--- src/rtl/spi_word_pkg.sv ---
// Shared word geometry and types for the SPI word peripheral.
package spi_word_pkg;

    localparam int WORD_BITS      = 64;
    localparam int BYTE_BITS      = 8;
    localparam int BYTES_PER_WORD = 8;

    typedef logic [WORD_BITS-1:0] spi_word_t;

endpackage

--- src/rtl/spi_sync_edge.sv ---
// Multi-flop synchroniser for one asynchronous input, with rise/fall
// detection taken from the last two synchronised samples.
module spi_sync_edge #(
    parameter int SYNC_STAGES = 2
) (
    input  logic clk,
    input  logic resetn,
    input  logic d_i,
    output logic q_o,
    output logic rise_o,
    output logic fall_o
);

    logic [SYNC_STAGES-1:0] sync_q;
    logic                   prev_q;

    // Shift the raw input through the synchroniser chain and keep one extra sample for edges.
    always_ff @(posedge clk or negedge resetn) begin
        if (!resetn) begin
            sync_q <= '0;
            prev_q <= 1'b0;
        end else begin
            sync_q <= {sync_q[SYNC_STAGES-2:0], d_i};
            prev_q <= sync_q[SYNC_STAGES-1];
        end
    end

    assign q_o    = sync_q[SYNC_STAGES-1];
    assign rise_o = sync_q[SYNC_STAGES-1] & ~prev_q;
    assign fall_o = ~sync_q[SYNC_STAGES-1] & prev_q;

endmodule

--- src/rtl/spi_word.sv ---
// SPI mode-0 peripheral moving 64-bit words. Bytes travel LSB-byte first,
// each byte MSB first. All pins are oversampled in the clk domain.
module spi_word
    import spi_word_pkg::*;
#(
    parameter int SYNC_STAGES = 2
) (
    input  logic                 clk,
    input  logic                 resetn,
    input  logic                 SCK,
    input  logic                 CS,
    input  logic                 COPI,
    output logic                 CIPO,
    input  logic [WORD_BITS-1:0] word_send_data,
    output logic                 word_received,
    output logic [WORD_BITS-1:0] word_data_received
);

    logic sck_s, sck_rise, sck_fall;
    logic cs_s, cs_rise, cs_fall;
    logic copi_s, copi_rise, copi_fall;
    logic unused_edges;

    spi_sync_edge #(.SYNC_STAGES(SYNC_STAGES)) u_sync_sck (
        .clk(clk), .resetn(resetn), .d_i(SCK),
        .q_o(sck_s), .rise_o(sck_rise), .fall_o(sck_fall)
    );

    spi_sync_edge #(.SYNC_STAGES(SYNC_STAGES)) u_sync_cs (
        .clk(clk), .resetn(resetn), .d_i(CS),
        .q_o(cs_s), .rise_o(cs_rise), .fall_o(cs_fall)
    );

    // COPI shares the chain depth of SCK so the sample seen on an SCK rise
    // is the bit the host held stable across that edge.
    spi_sync_edge #(.SYNC_STAGES(SYNC_STAGES)) u_sync_copi (
        .clk(clk), .resetn(resetn), .d_i(COPI),
        .q_o(copi_s), .rise_o(copi_rise), .fall_o(copi_fall)
    );

    assign unused_edges = cs_rise ^ cs_fall ^ copi_rise ^ copi_fall;

    logic [2:0]            bit_cnt_q, bit_cnt_d;
    logic [2:0]            byte_cnt_q, byte_cnt_d;
    logic [BYTE_BITS-1:0]  byte_q, byte_d;
    spi_word_t             asm_q, asm_d;
    spi_word_t             tx_q, tx_d;
    spi_word_t             rx_word_q, rx_word_d;
    logic                  strobe_q, strobe_d;
    logic                  cipo_q, cipo_d;

    logic                  selected;
    logic                  capture;
    logic                  at_boundary;
    logic [BYTE_BITS-1:0]  new_byte;

    assign selected    = ~cs_s;
    assign capture     = sck_rise & selected;
    assign at_boundary = (bit_cnt_q == 3'd0) && (byte_cnt_q == 3'd0);
    assign new_byte    = {byte_q[BYTE_BITS-2:0], copi_s};

    // Next-state for counters, assembly, transmit word and CIPO.
    always_comb begin
        bit_cnt_d  = bit_cnt_q;
        byte_cnt_d = byte_cnt_q;
        byte_d     = byte_q;
        asm_d      = asm_q;
        tx_d       = tx_q;
        rx_word_d  = rx_word_q;
        strobe_d   = 1'b0;
        cipo_d     = cipo_q;

        // The outgoing word is only latched between words so a mid-word
        // change of word_send_data waits for the next word.
        if (at_boundary && !sck_rise) begin
            tx_d = word_send_data;
        end

        if (!selected) begin
            // Deselect abandons any partial word; the received output is kept.
            bit_cnt_d  = 3'd0;
            byte_cnt_d = 3'd0;
            cipo_d     = 1'b0;
        end else begin
            if (capture) begin
                byte_d    = new_byte;
                bit_cnt_d = bit_cnt_q + 3'd1;
                if (bit_cnt_q == 3'd7) begin
                    asm_d[{byte_cnt_q, 3'b000} +: BYTE_BITS] = new_byte;
                    byte_cnt_d = byte_cnt_q + 3'd1;
                    if (byte_cnt_q == 3'd7) begin
                        rx_word_d = {new_byte, asm_q[WORD_BITS-BYTE_BITS-1:0]};
                        strobe_d  = 1'b1;
                    end
                end
            end

            // {byte, ~bit} is the wire-order index 8*byte + (7 - bit).
            if (sck_fall) begin
                cipo_d = tx_q[{byte_cnt_q, ~bit_cnt_q}];
            end else if (at_boundary && !sck_s) begin
                cipo_d = tx_q[7];
            end
        end
    end

    // State registers; reset returns every register to zero at once.
    always_ff @(posedge clk or negedge resetn) begin
        if (!resetn) begin
            bit_cnt_q  <= 3'd0;
            byte_cnt_q <= 3'd0;
            byte_q     <= '0;
            asm_q      <= '0;
            tx_q       <= '0;
            rx_word_q  <= '0;
            strobe_q   <= 1'b0;
            cipo_q     <= 1'b0;
        end else begin
            bit_cnt_q  <= bit_cnt_d;
            byte_cnt_q <= byte_cnt_d;
            byte_q     <= byte_d;
            asm_q      <= asm_d;
            tx_q       <= tx_d;
            rx_word_q  <= rx_word_d;
            strobe_q   <= strobe_d;
            cipo_q     <= cipo_d;
        end
    end

    assign CIPO               = cipo_q;
    assign word_received      = strobe_q;
    assign word_data_received = rx_word_q;

endmodule

--- config.mk ---
export PLATFORM = ihp-sg13g2
export DESIGN_NAME = spi_word
export DESIGN_NICKNAME = d
export VERILOG_FILES = /design/src/rtl/spi_word_pkg.sv /design/src/rtl/spi_sync_edge.sv /design/src/rtl/spi_word.sv
export SDC_FILE = /design/constraint.sdc
export NUM_CORES = 1
export LEC_CHECK = 0
export ABC_AREA = 1
export BUFFER_PORTS_ARGS = -buffer_cell sg13g2_buf_2
export CAP_MARGIN = 20
export CORE_ASPECT_RATIO = 1.2
export CORE_MARGIN = 17
export CORE_UTILIZATION = 35
export DETAILED_ROUTE_END_ITERATION = 16
export SYNTH_ARGS = -nofsm -noshare
export SYNTH_HDL_FRONTEND = slang
export SYNTH_HIERARCHICAL = 1
export SYNTH_SLANG_ARGS = --single-unit
export TNS_END_PERCENT = 10
--- constraint.sdc ---
create_clock -name clk -period 1.4 [get_ports clk]
set_input_delay 0.28 -clock clk [delete_from_list [all_inputs] [get_ports clk]]
set_output_delay 0.28 -clock clk [all_outputs]
set_load 0.05 [all_outputs]
Yosys cells after proc, flatten, opt, wreduce, memory -nomap -nowiden

Cells that the tools add are included.

Muxes and demuxes: 15
Shift-type cells: 2
Magnitude comparators: 1
Add/sub/neg operators: 3
Bitwise operators: 7
Reductions and logical operators: 14
Eq/ne operators: 2

Operators by type and width:

| cell                                                       | number |
|---|---|
| bitwise mux 64 bit                                         | 1 |
| variable shift 8 x 8 -> 64 bit, first input constant       | 1 |
| variable part select 8 x 8 -> 64 bit                       | 1 |
| 2-to-1 mux 3 bit                                           | 5 |
| 2-to-1 mux 1 bit                                           | 8 |
| negation 6 -> 8 bit                                        | 1 |
| less-than comparator 6 x 7 -> 1 bit, second input constant | 1 |
| adder 3 x 1 -> 3 bit, second input constant                | 2 |
| binary-select mux 1 bit (select 6 bit)                     | 1 |
| == test 3 bit, second input constant                       | 2 |
| zero test 3 bit                                            | 2 |
| AND reduction 2 bit                                        | 2 |
| AND reduction 4 bit                                        | 1 |
| nonzero test 2 bit                                         | 2 |
| AND 1 bit                                                  | 3 |
| logical AND 1 bit                                          | 3 |
| inverter 1 bit                                             | 3 |
| inverter 3 bit                                             | 1 |
| AND reduction 3 bit                                        | 1 |
| nonzero test 3 bit                                         | 1 |
| zero test 1 bit                                            | 2 |

Logic and storage cells: 56
Input bits: 69
Register bits after elaboration: 214

Depth between registers and ports, before layout

Gate-level depths: netlist (run 1).

Depth after elaboration: 6
Depth in mapped cells: 12
Depth with buffers taken out: 10

Modules after synthesis

Netlist (run 1), hierarchy kept.

Modules (own cells, without submodules):

| module        | seq. area each (µm²) | cells an instance | area each (µm²) | times used |
|---|---|---|---|---|
| spi_word      | 9,748.8              | 781               | 15,598.4        | 1 |
| spi_sync_edge | 147.0                | 7                 | 183.3           | 3 |

Worst setup path before layout (run 1)

OpenSTA, ideal clock, no wires.

Path type: flip-flop to flip-flop
Start: register u_sync_sck.sync_q[1]
End: register rx_word_q[52] (netlist: word_data_received[52])
Path buffers: 2
Arrival: 1.123 ns
Period minus slack after synthesis: 1.244 ns
Setup slack: 0.156 ns
Stages on the path, launching flop included: 11
Cells stage by stage: dfrbpq_1 > inv_2 > nor2_2 > inv_1 > nor2_2 > inv_2 > nor3_2 > nand3_1 > buf_8 > buf_8 > mux2_1

Longest elaborated chain between the ends: 3

RTL lines:

| element                       | line                | source |
|---|---|---|
| from (decl)                   | spi_sync_edge.sv:14 | `logic [SYNC_STAGES-1:0] sync_q;` |
| from (signal assigned)        | spi_sync_edge.sv:23 | `sync_q <= {sync_q[SYNC_STAGES-2:0], d_i};` |
| AND 1 bit                     | spi_sync_edge.sv:29 | `assign rise_o = sync_q[SYNC_STAGES-1] & ~prev_q;` |
| named net sck_rise            | spi_word.sv:19      | `logic sck_s, sck_rise, sck_fall;` |
| AND 1 bit                     | spi_word.sv:58      | `assign capture = sck_rise & selected;` |
| AND reduction 4 bit (no line) | --                  |  |
| to (signal assigned)          | spi_word.sv:124     | `rx_word_q <= rx_word_d;` |
| to (decl)                     | spi_word.sv:48      | `spi_word_t rx_word_q, rx_word_d;` |

The timed path passes the listed nets, and every way through them passes these cells.
A chain may end at the register's enable or synchronous reset.

Worst setup path after layout (run 1)

Start: register u_sync_sck.sync_q[1]
End: register rx_word_q[41] (netlist: word_data_received[41])

The elaborated chain is that of the path after synthesis.

==> results of run 1 <==
cell type report:
cell class	instances	area (um^2)
fill	2663	25900
sequential	206	10100
multi-input combinational	472	4700
timing repair buffer	266	2390
clock buffer	33	1390
inverter	64	356
clock inverter	1	7.26
what timing repair did:
item / CTS / global route
setup buffers: 0 / 5
resized for setup: 1 / 14
cloned: 0 / 0
pin swaps: 0 / 3
setup endpoints to repair: 1 / 54
per-stage QoR:
stage / setup slack, ps / std cells / hold slack, ps
floorplan: 156 / 792 / 184
global placement: 37.9 / 1003 / 184
detailed placement: -12.9 / 1003 / 184
CTS: 38.8 / 1037 / 56.2
global route: -38.4 / 1042 / 41.4
finish: 52.3 / 1042 / 70.5
power by group:
group	switching, mW	internal [mW]
clock network	1.65	3.15
logic	1.20	0.857
registers	0.240	9.24
total	3.09	13.3
sequential cells by signal, indices dropped and copies added, names as in the netlist:
signal	flops
tx_q	64
word_data_received	64
asm_q	56
byte_q	7
bit_cnt_q	3
byte_cnt_q	3
u_sync_copi/sync_q	2
u_sync_cs/sync_q	2
u_sync_sck/sync_q	2
CIPO	1
u_sync_sck/prev_q	1
word_received	1
path summary, 6_finish.rpt:
kind	start	endpoint	slack (ps)
min in group asynchronous	resetn	word_data_received[1]	260
hold / removal	SCK	u_sync_sck/sync_q[0]	70
setup / recovery	u_sync_sck/sync_q[1]	word_data_received[41]	50
max in group asynchronous	resetn	tx_q[4]	680
setup reg to reg	u_sync_sck/sync_q[1]	word_data_received[41]	50
hold reg to reg	u_sync_copi/sync_q[0]	u_sync_copi/sync_q[1]	190
metal layers:
metal   vias to the layer above  global-route usage, %  part of all wire [%]
Metal1                     3276                      -                     -
Metal2                     2717                   16.0                    56
Metal3                       73                   9.67                    43
Metal4                        0                 0.0208                   1.2
Metal5                        -                      0                     0
critical path, delay by kind of cell, from the launching register on:
family,cells,cell delay [ps]
buffers and inverters,6,450
and+or+nand+nor,4,430
DFF,1,200
muxes,1,140
==> summary.md, run 1 <==
### STA
- **Setup TNS Final** 0 ps
- **number of hold-slack violations in the final timing report** 0
- **post-layout minimum cycle time** 1350 ps
- **max-slew violation total from the final report** 0
- **achievable frequency** 742 MHz
- **Final setup violation count** 0
- **headroom to the max-slew limit** 89.6%
- **Slew @ Worst Pin** 260 ps
- **RSZ-0062 raised after global routing** true
- **clock tree skew after final layout** 9.27 ps
- **final worst path period share** 96.3%
- **max-fanout violation count** 0

### Run status
- **result of the run** finished clean

### Global routing
- **overall overflow remaining after global route** 0
- **total track usage** 6.28%
- **maximum number of pins on one net before global-route repair** 9
- **first-pass GRT wire length** 44600 um
- **number of global-route vias before repair** 6317
- **number of antenna violations at the first check in global routing** 0

### Setup path
- **slowest cell on the critical path** sg13g2_dfrbpq_2
- **Worst setup EP type** flip-flop
- **most repeated library cell on the critical path** sg13g2_inv_2
- **number of cells on the worst reg-to-reg path** 11
- **slowest stage delay, CP** 200 ps
- **CP Max Fanout** 8
- **CP Cell Sequence** inv_2, nor2_2, inv_2, nor2_2, inv_2, nor3_2, nand3_1, buf_8, buf_8, buf_4, mux2_1
- **Crit path arrival time** 1520 ps
- **required time reported for the critical path endpoint** 1580 ps
- **kind of critical path** flip-flop to flip-flop
- **launching element type of the critical path** flip-flop

### Cells and area
- **highest-count cells in the layout ignoring fill and taps** sg13g2_dfrbpq_1, sg13g2_buf_2, sg13g2_nand2_1
- **Total Nets Final** 1110
- **final core utilization** 42.2%
- **area growth from synthesis to layout** 18.5%
- **antenna cells** 0
- **post-route cell area** 18900 um^2
- **most frequent standard cell in the layout excluding fill and tap cells** sg13g2_dfrbpq_1
- **share of post-route cells with drive strength above 1** 21.0%

### Floorplan
- **core area** 44800 um^2
- **Top-Level Pins** 135
- **total die area** 61400 um^2
- **Die Height** 268 um
- **Tapcell Cnt** 0
- **initial cell density of the core** 35.6%
- **horizontal die dimension** 229 um
- **count of standard-cell rows** 61

### Run
- **max-cap check violation count** 0

### Clock tree
- **master cell of the clock root buffer** sg13g2_buf_8
- **insertion delay of the later-clocked pin in the worst-skew pair** 300 ps
- **hold buffer count at CTS** 0
- **number of clock buffers inserted by TritonCTS** 31
- **number of sinks handled by clock tree synthesis** 206
- **maximum count of clock buffers along a single path** 3
- **clk slew on worst S/H paths** 30 ps
- **number of levels the H-tree was split into** 2
- **CTS tree** done

### Routing
- **number of vias per cell after detailed routing** 5.82
- **First-pass DRT Iterations** 4
- **Metal4 Routed Length** 362 um
- **via count** 6066
- **Metal3 WL** 12700 um
- **count of antenna-violating nets left after detailed routing** 0
- **length of routed wiring on Metal2** 16700 um
- **total wire length** 29700 um
- **detailed-route wire length per cell** 28.5 um
- **First DRT Iteration DRCs** 266
- **drc violations** 0

### Placement
- **final HPWL from detailed placement** 23300 um
- **global placer's final weighted congestion** 0.484
- **area post-placement** 17500 um^2
- **count of buffers inserted at the top-level ports** 134

### Pwr
- **Static Leak** 1740 nW
- **overall power after layout** 16.3 mW
- **power density of the placed cells** 864 nW/um^2
- **Max VDD drop** 0.0525 V

### Synth
- **average size of a mapped cell** 20.2 um^2
- **area of the mapped netlist** 16000 um^2
- **post-synthesis cell count** 792
- **synthesized netlist net count** 861
- **synth warn** 6

### Worst hold path
- **WHS Path Cells** 1
- **Hold/Removal Path Class** input pin to flip-flop

Power figures use the tool's default switching activity.
==> run 2: changes to the inputs <==
--- a/config.mk
+++ b/config.mk
@@ -5,7 +5,7 @@
 export SDC_FILE = /design/constraint.sdc
 export NUM_CORES = 1
 export LEC_CHECK = 0
-export ABC_AREA = 1
+export ABC_AREA = 0
 export BUFFER_PORTS_ARGS = -buffer_cell sg13g2_buf_2
 export CAP_MARGIN = 20
 export CORE_ASPECT_RATIO = 1.2
==> constraint.sdc (replaced) <==
create_clock -name clk -period 1.5 [get_ports clk]
set_input_delay 0.3 -clock clk [delete_from_list [all_inputs] [get_ports clk]]
set_output_delay 0.3 -clock clk [all_outputs]
set_load 0.05 [all_outputs]
==> run 2 against run 1 <==
Net effect:
- global-route usage is 0.19 points lower
- critical path type unchanged
- clock power is 6.7% lower
- power is 19% lower
- non-clock buffer count is 28 lower
- register-to-register slack better by 50 ps
- highest routed layer unchanged
- largest cell class unchanged
- critical path depth is 3 lower
- cell count is 27% lower
- sequential share of layout area is 1.4 points higher
- area after synthesis is 2.6% lower
==> summary.md, run 2 <==
### Routing
- **via count** 4720, -22%
- **count of antenna-violating nets left after detailed routing** 0, unchanged
- **First DRT Iteration DRCs** 147, -45%
- **First-pass DRT Iterations** 4, unchanged
- **detailed-route wire length per cell** 36.8 um, +29%
- **total wire length** 27900 um, -6.4%
- **drc violations** 0, unchanged
- **number of vias per cell after detailed routing** 6.24, +7.2%

### STA
- **Worst Hold Slack** 98.3 ps, +27.8 ps
- **post-layout minimum cycle time** 1400 ps, +52.8 ps
- **number of hold-slack violations in the final timing report** 0, unchanged
- **achievable frequency** 714 MHz, -3.8%
- **max-slew violation total from the final report** 0, unchanged
- **RSZ-0062 raised after global routing** false
- **max-fanout violation count** 0, unchanged
- **final worst path period share** 93.4%, -2.9 points
- **Final setup violation count** 0, unchanged
- **headroom to the max-slew limit** 88.8%, -0.85 points
- **clock tree skew after final layout** 5.29 ps, -3.98 ps
- **Slew @ Worst Pin** 282 ps, +21.3 ps

### Setup path
- **CP Cell Sequence** nor2b_2, nor2b_2, and4_1, nand4_1, buf_8, buf_8, buf_2, mux2_1
- **kind of critical path** flip-flop to flip-flop
- **launching element type of the critical path** flip-flop
- **required time reported for the critical path endpoint** 1670 ps, +90 ps
- **buffer and inverter count on the worst path** 3, -3
- **Crit path arrival time** 1580 ps, +60 ps
- **Worst setup EP type** flip-flop
- **slowest stage delay, CP** 200 ps, about the same
- **slowest cell on the critical path** sg13g2_dfrbpq_1
- **CP Max Fanout** 8, unchanged
- **Worst path top cell family by delay** simple AND/OR/NAND/NOR gates

### Floorplan
- **Top-Level Pins** 135, unchanged
- **Die Height** 265 um, -1.1%
- **Tapcell Cnt** 0, unchanged
- **total die area** 60000 um^2, -2.2%
- **horizontal die dimension** 226 um, -1.1%
- **initial cell density of the core** 35.7%, +0.093 points
- **core area** 43500 um^2, -2.9%
- **count of standard-cell rows** 60, -1.6%

### Cells and area
- **most frequent standard cell in the layout excluding fill and tap cells** sg13g2_dfrbpq_1
- **FF/Latch Area** 10100 um^2, about the same
- **filler instances** 2461, -7.6%
- **share of post-route cells with drive strength above 1** 27.5%, +6.5 points
- **antenna cells** 0, unchanged
- **post-route cell area** 18500 um^2, -2.5%
- **Total Nets Final** 824, -26%
- **multi-input combinational cell area** 4760 um^2, +1.2%
- **Post-Layout Cell Count** 756, -27%
- **highest-count cells in the layout ignoring fill and taps** sg13g2_dfrbpq_1, sg13g2_mux2_1, sg13g2_buf_2
- **area growth from synthesis to layout** 18.6%, about the same

### Run status
- **result of the run** finished clean

### Clock tree
- **master cell of the clock root buffer** sg13g2_buf_8
- **number of clock buffers inserted by TritonCTS** 31, unchanged
- **insertion delay of the later-clocked pin in the worst-skew pair** 300 ps, about the same
- **clk slew on worst S/H paths** 30 ps, about the same
- **number of sinks handled by clock tree synthesis** 206, unchanged
- **maximum count of clock buffers along a single path** 3, unchanged
- **number of levels the H-tree was split into** 2, unchanged
- **CTS tree** done

### Placement
- **global placer's final weighted congestion** 0.564, +16%
- **placed insts** 720, -28%
- **count of buffers inserted at the top-level ports** 134, unchanged
- **final HPWL from detailed placement** 21800 um, -6.5%
- **area post-placement** 17000 um^2, -2.7%

### Worst hold path
- **Hold/Removal Path Class** input pin to flip-flop

### Pwr
- **power density of the placed cells** 719 nW/um^2, -17%
- **Max VDD drop** 0.0113 V, -79%
- **Static Leak** 1710 nW, -1.5%

### Global routing
- **total track usage** 6.08%, -0.19 points
- **number of global-route vias before repair** 5366, -15%
- **first-pass GRT wire length** 41800 um, -6.3%
- **overall overflow remaining after global route** 0, unchanged
- **number of antenna violations at the first check in global routing** 0, unchanged
- **maximum number of pins on one net before global-route repair** 9, unchanged

### Synth
- **average size of a mapped cell** 29.4 um^2, +46%
- **synthesized netlist net count** 598, -31%
- **synth warn** 6, unchanged
- **area of the mapped netlist** 15600 um^2, -2.6%
- **post-synthesis cell count** 529, -33%

### Run
- **max-cap check violation count** 0, unchanged

[run 2: worst paths after layout]
| path | to | cells past startpoint | startpoint | slack (ps) |
|---|---|---|---|---|
| setup / recovery | word_data_received[58] | 8 | u_sync_sck/sync_q[1] | 100 |
| hold / removal | u_sync_copi/sync_q[0] | 1 | COPI | 100 |
| setup reg to reg | word_data_received[58] | 8 | u_sync_sck/sync_q[1] | 100 |
| hold reg to reg | u_sync_cs/sync_q[1] | 0 | u_sync_cs/sync_q[0] | 190 |
| max in group asynchronous | word_data_received[13] | 5 | resetn | 630 |
| min in group asynchronous | tx_q[58] | 2 | resetn | 300 |
[run 2: final cells by class]
| type | count | share of cell area, % |
|---|---|---|
| inverter | 5 | 0.147 |
| clock buffer | 33 | 7.52 |
| clock inverter | 1 | 0.0393 |
| sequential | 206 | 54.7 |
| multi-input combinational | 273 | 25.8 |
| timing repair buffer | 238 | 11.8 |
[run 2: timing repair]
item,in CTS,in global routing
setup buffers,0,2
endpoints found under the setup margin,13,108
pin swaps,1,0
hold buffers,0,0
endpoints found under the hold margin,0,0
resized for setup,4,9
[run 2: layer usage]
metal   up-vias  routed length (um)  track usage, %
Metal3       22               12800            9.99
Metal5        -                   0               0
Metal2     2150               14900            14.9
Metal4        0                 121               0
Metal1     2548                   -               -
[run 2: worst reg2reg max path: stages (launching register included)]
cell             delay [ps]
sg13g2_dfrbpq_1         200
sg13g2_nor2b_2          120
sg13g2_nor2b_2          130
sg13g2_and4_1           180
sg13g2_nand4_1          160
sg13g2_buf_8            140
sg13g2_buf_8             90
sg13g2_buf_2            110
sg13g2_mux2_1           140
[run 2: power breakdown]
part           total [mW]  internal [mW]  switching [mW]
combinational       0.794          0.410           0.384
sequential           8.01           7.82           0.182
clock                4.48           2.94            1.53
[run 2: per-stage QoR]
step / power (mW) / utilization [%] / setup slack, ps / setup TNS (ps)
5_1_grt: 13.6 / 42.4 / 8.76 / 0
6_report: 13.3 / 42.4 / 99.5 / 0
3_5_place_dp: 8.87 / 39.0 / -77.5 / -549
3_3_place_gp: 8.83 / 39.0 / 2.13 / 0
2_1_floorplan: 8.46 / - / 15.8 / 0
4_1_cts: 13.3 / 42.3 / 0.280 / 0
